`src/rtl/seq_shift_add_multiplier.sv`:
```
// rtl/seq_shift_add_multiplier.sv - sequential shift-add WIDTH x WIDTH multiplier, signed/unsigned
// One shift-add step per multiplier bit; sign is handled by multiplying magnitudes and negating the result.
module seq_shift_add_multiplier #(
  parameter int WIDTH = 4,
  parameter int CNT_W = $clog2(WIDTH + 1)
) (
  input  logic               clk,
  input  logic               rst_n,
  input  logic               in_valid,
  output logic               in_ready,
  input  logic [WIDTH-1:0]   a,
  input  logic [WIDTH-1:0]   b,
  input  logic               signed_mode,
  output logic               out_valid,
  input  logic               out_ready,
  output logic [2*WIDTH-1:0] product,
  output logic               busy
);

  typedef enum logic [1:0] {IDLE, BUSY, DONE} state_t;

  state_t             state;
  state_t             state_nxt;
  logic               mode_r;
  logic               neg_r;
  logic [WIDTH-1:0]   mcand_r;
  logic [WIDTH-1:0]   acc_hi;
  logic [WIDTH-1:0]   mplr_r;
  logic [CNT_W-1:0]   cnt;
  logic               accept;
  logic               last_step;
  logic [WIDTH-1:0]   a_mag;
  logic [WIDTH-1:0]   b_mag;
  logic [WIDTH:0]     sum;
  logic [WIDTH-1:0]   acc_hi_nxt;
  logic [WIDTH-1:0]   mplr_nxt;
  logic [2*WIDTH-1:0] result;

  always_ff @(posedge clk or negedge rst_n) begin
    if (!rst_n) state <= IDLE;
    else        state <= state_nxt;
  end

  always_comb begin
    state_nxt = state;
    in_ready  = 1'b0;
    out_valid = 1'b0;
    busy      = 1'b0;
    case (state)
      IDLE: begin
        in_ready = 1'b1;
        if (in_valid) state_nxt = BUSY;
      end
      BUSY: begin
        busy = 1'b1;
        if (last_step) state_nxt = DONE;
      end
      DONE: begin
        out_valid = 1'b1;
        if (out_ready) state_nxt = IDLE;
      end
      default: state_nxt = IDLE;
    endcase
  end

  assign accept    = in_valid && in_ready;
  assign last_step = (cnt == CNT_W'(WIDTH - 1));

  // -2^(WIDTH-1) negates to itself, which read unsigned is exactly its magnitude.
  assign a_mag = (signed_mode && a[WIDTH-1]) ? -a : a;
  assign b_mag = (signed_mode && b[WIDTH-1]) ? -b : b;

  // The carry lands in sum[WIDTH] and is shifted back into the accumulator top bit.
  assign sum        = {1'b0, acc_hi} + (mplr_r[0] ? {1'b0, mcand_r} : '0);
  assign acc_hi_nxt = sum[WIDTH:1];
  assign mplr_nxt   = {sum[0], mplr_r[WIDTH-1:1]};
  assign result     = (mode_r && neg_r) ? -{acc_hi_nxt, mplr_nxt} : {acc_hi_nxt, mplr_nxt};

  always_ff @(posedge clk or negedge rst_n) begin
    if (!rst_n) begin
      mode_r  <= 1'b0;
      neg_r   <= 1'b0;
      mcand_r <= '0;
      acc_hi  <= '0;
      mplr_r  <= '0;
      cnt     <= '0;
      product <= '0;
    end else if (accept) begin
      mode_r  <= signed_mode;
      neg_r   <= signed_mode & (a[WIDTH-1] ^ b[WIDTH-1]);
      mcand_r <= a_mag;
      mplr_r  <= b_mag;
      acc_hi  <= '0;
      cnt     <= '0;
    end else if (state == BUSY) begin
      acc_hi <= acc_hi_nxt;
      mplr_r <= mplr_nxt;
      cnt    <= cnt + CNT_W'(1);
      if (last_step) product <= result;
    end
  end

endmodule

```
`config.mk`:
```
export PLATFORM = asap7
export DESIGN_NAME = seq_shift_add_multiplier
export DESIGN_NICKNAME = d
export VERILOG_FILES = /design/src/rtl/seq_shift_add_multiplier.sv
export SDC_FILE = /design/constraint.sdc
export NUM_CORES = 1
export LEC_CHECK = 0
export BUFFER_PORTS_ARGS = -buffer_cell BUFx2_ASAP7_75t_R
export CAP_MARGIN = 20
export CORE_UTILIZATION = 60
export CORNER = TC
export CTS_BUF_LIST = BUFx4_ASAP7_75t_R BUFx8_ASAP7_75t_R
export DETAILED_ROUTE_END_ITERATION = 8
export PLACE_DENSITY_LB_ADDON = 0.25
export SLEW_MARGIN = 5
export SYNTH_ARGS = -nofsm -noshare
export SYNTH_HDL_FRONTEND = slang
export SYNTH_SLANG_ARGS = --single-unit
```
`constraint.sdc`:
```
# times in ps, capacitances in fF
create_clock -name clk -period 390 [get_ports clk]
set_clock_uncertainty 15 [all_clocks]
set_input_delay 19.5 -clock clk [delete_from_list [all_inputs] [get_ports clk]]
set_output_delay 19.5 -clock clk [all_outputs]
set_load 1 [all_outputs]
```
# ---- Yosys cells after proc, flatten, opt, wreduce, memory -nomap -nowiden
# Cells that the tools add are included.
dict set report classes {
  add_sub_neg 5
  n_eq_ne 6
  muxes 17
  bitwise_logic 3
  n_reduce_logical 8
}
# cell n
set op_table {}
lappend op_table {{2-to-1 mux 4 bit} 7}
lappend op_table {{2-to-1 mux 8 bit} 1}
lappend op_table {{negation 4 bit} 2}
lappend op_table {{negation 8 bit} 1}
lappend op_table {{2-to-1 mux 2 bit} 3}
lappend op_table {{2-to-1 mux 3 bit} 2}
lappend op_table {{!= test 2 bit, second input constant} 3}
lappend op_table {{one-hot mux 2 bit (3 select lines)} 1}
lappend op_table {{AND reduction 3 bit} 2}
lappend op_table {{adder 4 x 4 -> 5 bit} 1}
lappend op_table {{logical AND 1 bit} 4}
lappend op_table {{adder 3 x 1 -> 3 bit, second input constant} 1}
lappend op_table {{== test 3 x 2 -> 1 bit, second input constant} 1}
lappend op_table {{2-to-1 mux 1 bit} 3}
lappend op_table {{== test 2 x 1 -> 1 bit, second input constant} 1}
lappend op_table {{== test 2 bit, second input constant} 1}
lappend op_table {{zero test 2 bit} 1}
lappend op_table {{nonzero test 2 bit} 1}
lappend op_table {{bitwise AND 1 bit} 1}
lappend op_table {{NOT 1 bit} 1}
lappend op_table {{bitwise XOR 1 bit} 1}
dict set report totals {
  reg_bits 27
  input_bits 13
  output_inout_bits 11
  word_cells 47
}

# ---- Longest topological paths before layout
# Gate-level depths: netlist of run 1.
dict set report logic_depth {
  depth_word 5
  depth_mapped 8
  depth_no_buf 7
}

# ---- Worst setup path before layout of run 1
# OpenSTA, ideal clock, no wires.
dict set report synth_timing {
  kind {reg2reg}
  start {register mplr_r[0]}
  end {register product[7]}
  setup_ps 19.0
  t_arrival_ps 342.0
  t_required_ps 356.0
  setup_slack_ps 14.0
  path_stages_with_launch 8
  n_path_buf 1
  period_less_slack_ps 376.0
  cell_sequence {DFFASRHQNx1 > BUFx3 > NOR3x2 > FAx1 > OA211x2 > AOI21x1 > OA31x2 > OA31x2}
}
dict set report synth_between {
  elab_chain_len 4
}
# element line_no
set synth_rtl {}
lappend synth_rtl {{start, declared} 28} ;# logic [WIDTH-1:0] mplr_r;
lappend synth_rtl {{start signal, assigned} 92} ;# mplr_r <= b_mag;
lappend synth_rtl {{start signal, assigned} 97} ;# mplr_r <= mplr_nxt;
lappend synth_rtl {{2-to-1 mux 4 bit (*)} 74} ;# assign sum = {1'b0, acc_hi} + (mplr_r[0] ? {1'b0, mcand_r} : '0);
lappend synth_rtl {{adder 4 x 4 -> 5 bit (*)} 74}
lappend synth_rtl {{negation 8 bit} 77} ;# assign result = (mode_r && neg_r) ? -{acc_hi_nxt, mplr_nxt} : {acc_hi_nxt, mplr_nxt};
lappend synth_rtl {{2-to-1 mux 8 bit (*)} 77}
lappend synth_rtl {{end signal, assigned} 99} ;# if (last_step) product <= result;
lappend synth_rtl {{end, declared} 16} ;# output logic [2*WIDTH-1:0] product,
# Mark *: on every way between the ends. The rest lies on a longest branch, timed or not.
# A chain may end at the register's enable or synchronous reset.

# ---- Worst setup path in the final report of run 1
dict set report layout_timing {
  start {register mcand_r[0]}
  end {register product[7]}
}
dict set report layout_between {
  elab_chain_len 4
}
# element line_no
set layout_rtl {}
lappend layout_rtl {{start, declared} 26} ;# logic [WIDTH-1:0] mcand_r;
lappend layout_rtl {{start signal, assigned} 91} ;# mcand_r <= a_mag;
lappend layout_rtl {{2-to-1 mux 4 bit (*)} 74}
lappend layout_rtl {{adder 4 x 4 -> 5 bit (*)} 74}
lappend layout_rtl {{negation 8 bit} 77}
lappend layout_rtl {{2-to-1 mux 8 bit (*)} 77}
# Marks and branches as above.

==> out/summary.txt, run 1 <==
Starting density of the core: 62.1%
Simple-gate share of the synthesized area: 21.1%
NetSw: 0.225 mW
Final period util: 93.6%
H-tree Lvls: 1
# setup viols final: 0
Setup TNS Final: 0 ps
Yosys top cell area share: 38.6%
Cts bufs inserted: 3
Fmax achieved: 2740 MHz
Clock share of power: 8.0%
Die area: 74.8 sq um
Crit start category: flip-flop
Tot GR Track Use: 7.74%
Yosys top cell by area: DFFASRHQNx1
Compound-Gate Fraction of Synth Area: 25.2%
Post-CTS Resized: 0
Global route overflow: 0
Antenna viol nets, final: 0
Kind of end point of the critical path: flip-flop
Sw Share: 41.6%
Diode count: 0
Layout area overhead: 21.3%
Final Slew Violations: 0
Total core area: 42.7 sq um
Avg WL per Cell: 1.50 um
Post-synthesis adder-cell area fraction: 0.770%
Die X: 8.65 um
RSZ-0062 raised after global routing: no
Synth unique cells: 32
Setup slack after layout: 24.8 ps
Tmin final: 365 ps
Synth Cell Area: 26.5 sq um
Post-synthesis cell count: 188
Seq pwr share: 33.9%
Share of layout cells above drive strength 1: 39.3%
Top post-synthesis cells by area: DFFASRHQNx1, AO21x1, OR3x1
Register area share after synthesis: 38.6%
Nets: 272
Skew-Pair Late Insertion Delay: 57 ps
PwrDens: 16900 nW/um^2
Logic gate share of total power: 58.1%
Post-CTS setup buffer count: 0
Clock tree from TritonCTS: built
Clock root buffer: BUFx4
Largest net degree at the start of global routing: 28
Vias in the first global route: 1799
Row count: 24
Clk sinks: 27
Crit path kind: reg -> reg
Post-synthesis xor/xnor area fraction: 7.26%
Routed wire length: 457 um
Ports: 24
First-pass GRT wire length: 759 um
Die H: 8.65 um
Worst slew margin: 54.2%
CTS Buffer Depth: 2
Peak supply drop: 3450 uV
Yosys warnings: 1
Via count: 1891
Internal power: 0.316 mW
Drt first-iter violations: 59
Worst hold margin: 1.82 ps
DR pass1 iterations: 3
Status: finished, final reports clean
Via density: 6.20
LEAKAGE: 21.5 nW
GPL Wtd Cong: 0.498
Min-delay worst type: in -> reg
Yosys reg bits: 27
# DRC: 0
Worst slack, placed: 32.4 ps
Final hold violations: 0
Worst Path Arrival: 390 ps
Largest family of logic cells by synthesized area: compound AO/OA/AOI/OAI gates
Max cap viols: 0
IO Port Bufs: 23
CP max FO: 5
Per-instance average area after synthesis: 0.141 sq um
Worst slew pin tran: 147 ps
DP HPWL: 324 um
Clock input transition at the sequential cells of the worst setup and hold paths: 32 ps
Worst Path Required: 415 ps
-- power groups by stage --
stage                     Combinational (mW)  Sequential [mW]  Clock, mW
final                                  0.315            0.183     0.0433
after CTS                              0.316            0.183     0.0440
after global routing                   0.331            0.187     0.0456
after detailed placement               0.311            0.186          0
after global placement                 0.307            0.185          0
after floorplan                        0.285            0.174          0
-- cells in the final DEF, fill, tap and decap left out, types with 2 or more instances in the layout --
| cell | netlist | final |
|---|---|---|
| OA31x2 | 2 | 2 |
| OAI21x1 | 11 | 11 |
| BUFx3 | 5 | 4 |
| INVx1 | 17 | 17 |
| TIEHIx1 | 1 | 27 |
| OR4x1 | 2 | 2 |
| AO21x1 | 17 | 17 |
| NOR2x1 | 10 | 10 |
| BUFx2 | 4 | 46 |
| XOR2x2 | 8 | 8 |
| AOI21x1 | 3 | 3 |
| OA211x2 | 8 | 8 |
| AND3x1 | 7 | 7 |
| OR3x1 | 17 | 17 |
| BUFx4 | 0 | 3 |
| OA21x2 | 14 | 14 |
| OR2x2 | 4 | 4 |
| XNOR2x2 | 4 | 4 |
| AND2x2 | 2 | 2 |
| NAND2x1 | 12 | 12 |
| DFFASRHQNx1 | 27 | 27 |
-- cell type report --
cell class | instances | area (sq um)
clock buffer | 3 | 0.306
clock inverter | 1 | 0.117
fill | 228 | 10.5
inverter | 18 | 0.802
multi-input combinational | 131 | 14.4
sequential | 27 | 10.2
tap | 48 | 1.40
tie | 27 | 1.18
timing repair buffer | 50 | 3.70
-- final timing paths --
path,depth (start not counted),from,endpoint,slack [ps]
worst min-delay path,4,a[0],mcand_r[0],2
worst max-delay path,7,mcand_r[0],product[7],25
min in group asynchronous,4,rst_n,product[1],5
worst min register to register,1,cnt[2],cnt[2],40
worst max register to register,7,mcand_r[0],product[7],25
max in group asynchronous,4,rst_n,acc_hi[3],322
-- critical path: stages (launching register included) --
cell and delay [ps]:
DFFASRHQNx1 86, NOR3x2 34, FAx1 55, XOR2x2 38, XNOR2x2 36, AO21x1 25, AND4x1 32, OA31x2 27
-- repair_timing --
item                                    4_1_cts  5_1_grt
endpoints found under the hold margin        39        0
hold buffers                                 23        0
endpoints found under the setup margin        0        0
-- through the flow --
stage	cells	instance area, sq um	util, %	total power [mW]
detailed placement	278	30.0	70.4	0.496
CTS	305	32.1	75.3	0.543
floorplan	214	27.6	-	0.459
global placement	278	30.0	70.4	0.492
global route	305	32.1	75.3	0.563
finish	305	32.1	75.3	0.542
-- state kept, by name (all words and copies together), names as in the netlist --
signal,flops
neg_r,1
mcand_r,4
acc_hi,4
mode_r,1
state,2
cnt,3
mplr_r,4
product,8
-- synthesized netlist by cell type --
master	number
AND2x2	2
AND2x4	1
AND3x1	7
AND4x1	1
AO211x2	1
AO21x1	17
AO221x1	1
AOI211x1	1
AOI21x1	3
AOI221x1	1
BUFx2	4
BUFx3	5
BUFx6f	2
DFFASRHQNx1	27
FAx1	1
INVx1	17
INVx2	1
NAND2x1	12
NAND2x2	1
NOR2x1	10
NOR3x1	1
NOR3x2	1
OA211x2	8
OA21x2	14
OA31x2	2
OAI21x1	11
OR2x2	4
OR3x1	17
OR4x1	2
TIEHIx1	1
XNOR2x2	4
XOR2x2	8
-- kinds of logic (layout without fill, tap and decap cells) --
family / count (synthesis) / after routing
adder cells (fa/ha/maj): 1 / 1
XOR/XNOR: 12 / 12
other: 1 / 27
buffers and inverters: 29 / 72
AO/OA/AOI/OAI: 59 / 59
flip-flops: 27 / 27
AND/OR/NAND/NOR: 59 / 59
-- per-layer routing --
metal	wire length, um	up-vias	GRT usage, %
M6	0	0	0
M7	0	-	0
M1	-	748	-
M2	159	1018	16.3
M5	16	0	2.68
M3	232	110	16.4
M4	50	15	2.07
No activity file was read; power rests on OpenSTA's default activity.
==> inputs of run 2 (changes only) <==
- clock period: 390 -> 345 ps (I/O delays scaled with it)
==> run 2 against run 1 <==
Net effect:
- die area stayed put
- worst hold slack got worse by 0.55 ps
- first-iteration DRC count rose by 37%
- sequential power increased by 10%
- global-route usage grew 0.22 points
- clock power increased by 8.5%
- worst setup slack got worse by 19 ps
- wire length up 1.5%
- power up 15%
- critical path depth up 1
==> out/summary.txt, run 2 (synthesized netlist as in run 1, its figures left out) <==
Via density: 6.26
Total core area: 42.7 sq um
Max cap viols: 0
Most frequent cells in the layout: BUFx2, DFFASRHQNx1, TIEHIx1
CP Depth: 8
Clock root buffer: BUFx4
M4 WL post-DR: 43 um
Final Slew Violations: 0
Setup TNS Final: 0 ps
CP max FO: 5
Clock tree from TritonCTS: built
Via count: 1946
Worst slew pin tran: 148 ps
Layout area overhead: 23.0%
Fmax achieved: 2950 MHz
Vias in the first global route: 1792
DP HPWL: 330 um
Avg WL per Cell: 1.49 um
First-pass GRT wire length: 782 um
Worst R2R Start: mplr_r[0]
Worst slew margin: 53.7%
Post-Place Cell Area: 30.3 sq um
Reg-to-reg critical path endpoint: product[7]
Hold path endpoint: mcand_r[0]
CTS Buffer Depth: 2
Largest net degree at the start of global routing: 28
Crit path kind: reg -> reg
Finished Layout Cells: 311
Clk sinks: 27
Final period util: 98.4%
R2R Setup Slk: 6 ps
Share of layout cells above drive strength 1: 40.7%
Worst Path Arrival: 366 ps
Final instance area: 32.6 sq um
Slowest stage delay, CP: 87 ps
Final hold violations: 0
Most common cell after layout, fill and taps aside: BUFx2
GPL Wtd Cong: 0.492
Worst path bufs/invs: 1
IO Port Bufs: 23
# setup viols final: 0
LEAKAGE: 22.1 nW
Post-CTS setup buffer count: 0
Wl on M2: 165 um
# DRC: 0
Clock input transition at the sequential cells of the worst setup and hold paths: 29 ps
Critical path's top delay family: compound AO/OA/AOI/OAI gates
Peak supply drop: 4170 uV
Routed wire length: 464 um
Most flops, register: product
RSZ-0062 raised after global routing: yes
Die area: 74.8 sq um
Fin util: 76.4%
Die X: 8.65 um
Worst R2R Path Depth: 8
Slowest CP cell: DFFASRHQNx1
Hold Path Cell Cnt: 4
Global route overflow: 0
H-tree Lvls: 1
M3 WL post-DR: 238 um
Tot GR Track Use: 7.96%
Diode count: 0
Drt first-iter violations: 81
Hold_sp: a[0]
Register area: 10.2 sq um
Row count: 24
Nets: 278
Status: finished, final reports clean
Worst Path Required: 371 ps
DR pass1 iterations: 4
Starting density of the core: 62.1%
Die H: 8.65 um
Cts bufs inserted: 3
Max layer used: M5
PwrDens: 19200 nW/um^2
Ports: 24
Skew-Pair Late Insertion Delay: 56 ps
Kind of end point of the critical path: flip-flop
Crit start category: flip-flop
Max reg flops: 8
CP Cell Sequence: NOR3x2, FAx1, BUFx3, AO211x2, OA21x2, OA21x2, OA31x2, OA31x2
Min-delay worst type: in -> reg
Placed Instances: 281
Tmin final: 339 ps
Fill cells: 233
Area of the multi-input gates: 14.4 sq um
Post-CTS Resized: 0
Antenna viol nets, final: 0
Overall power: 0.625 mW
[run 2: cell count changes in the layout (fill, tap and decap cells not counted)]
cell	change
INVx6	-1
BUFx2	+3
BUFx3	+3
INVx4	+1
[run 2: worst reg2reg max path: cells and delay by family, from the launching register on]
family | cells | stage delay, ps
DFF | 1 | 87
and+or+nand+nor | 1 | 27
AOI/OAI and AO/OA | 5 | 130
buffers and inverters | 1 | 31
adders and majority gates | 1 | 36
[run 2: routing by layer]
metal  track usage, %  vias up
M1                  -      760
M5               2.96        0
M3               16.4      109
M6                  0        0
M4               1.91       17
M2               17.4     1060
M7                  0        -
[run 2: cell type report]
class / instances / share of cell area, %
Multi-Input combinational cell: 131 / 44.2
Sequential cell: 27 / 31.4
Timing Repair Buffer: 56 / 12.8
Tap cell: 48 / 4.29
Tie cell: 27 / 3.62
Inverter: 18 / 2.46
Clock buffer: 3 / 0.939
Clock inverter: 1 / 0.268
[run 2: through the flow]
stage	hold slack, ps	setup slack [ps]
6_report	1.27	5.62
5_1_grt	1.47	-5.70
4_1_cts	1.10	5.80
3_5_place_dp	25.7	8.26
3_3_place_gp	24.9	14.8
2_1_floorplan	-18.9	-19.7
[run 2: worst max-delay path by stage]
stage,startpoint,endpoint,slack (ps)
2_1_floorplan,mplr_r[0],product[7],-20
3_3_place_gp,mplr_r[0],product[7],15
3_5_place_dp,mplr_r[0],product[7],8
4_1_cts,mplr_r[0],product[7],6
5_1_grt,mplr_r[0],product[7],-6
6_report,mplr_r[0],product[7],6
[run 2: where the power goes]
part | switching, mW | internal (mW) | leakage, nW
Clock | 0.0297 | 0.0174 | 0.460
Combinational | 0.182 | 0.195 | 17.0
Sequential | 0.0479 | 0.154 | 4.65
Total | 0.259 | 0.366 | 22.1
[run 2: repair_timing]
item                                   in CTS  in global routing
hold buffers                               26                  0
setup endpoints to repair                   0                  1
endpoints found under the hold margin      39                  0
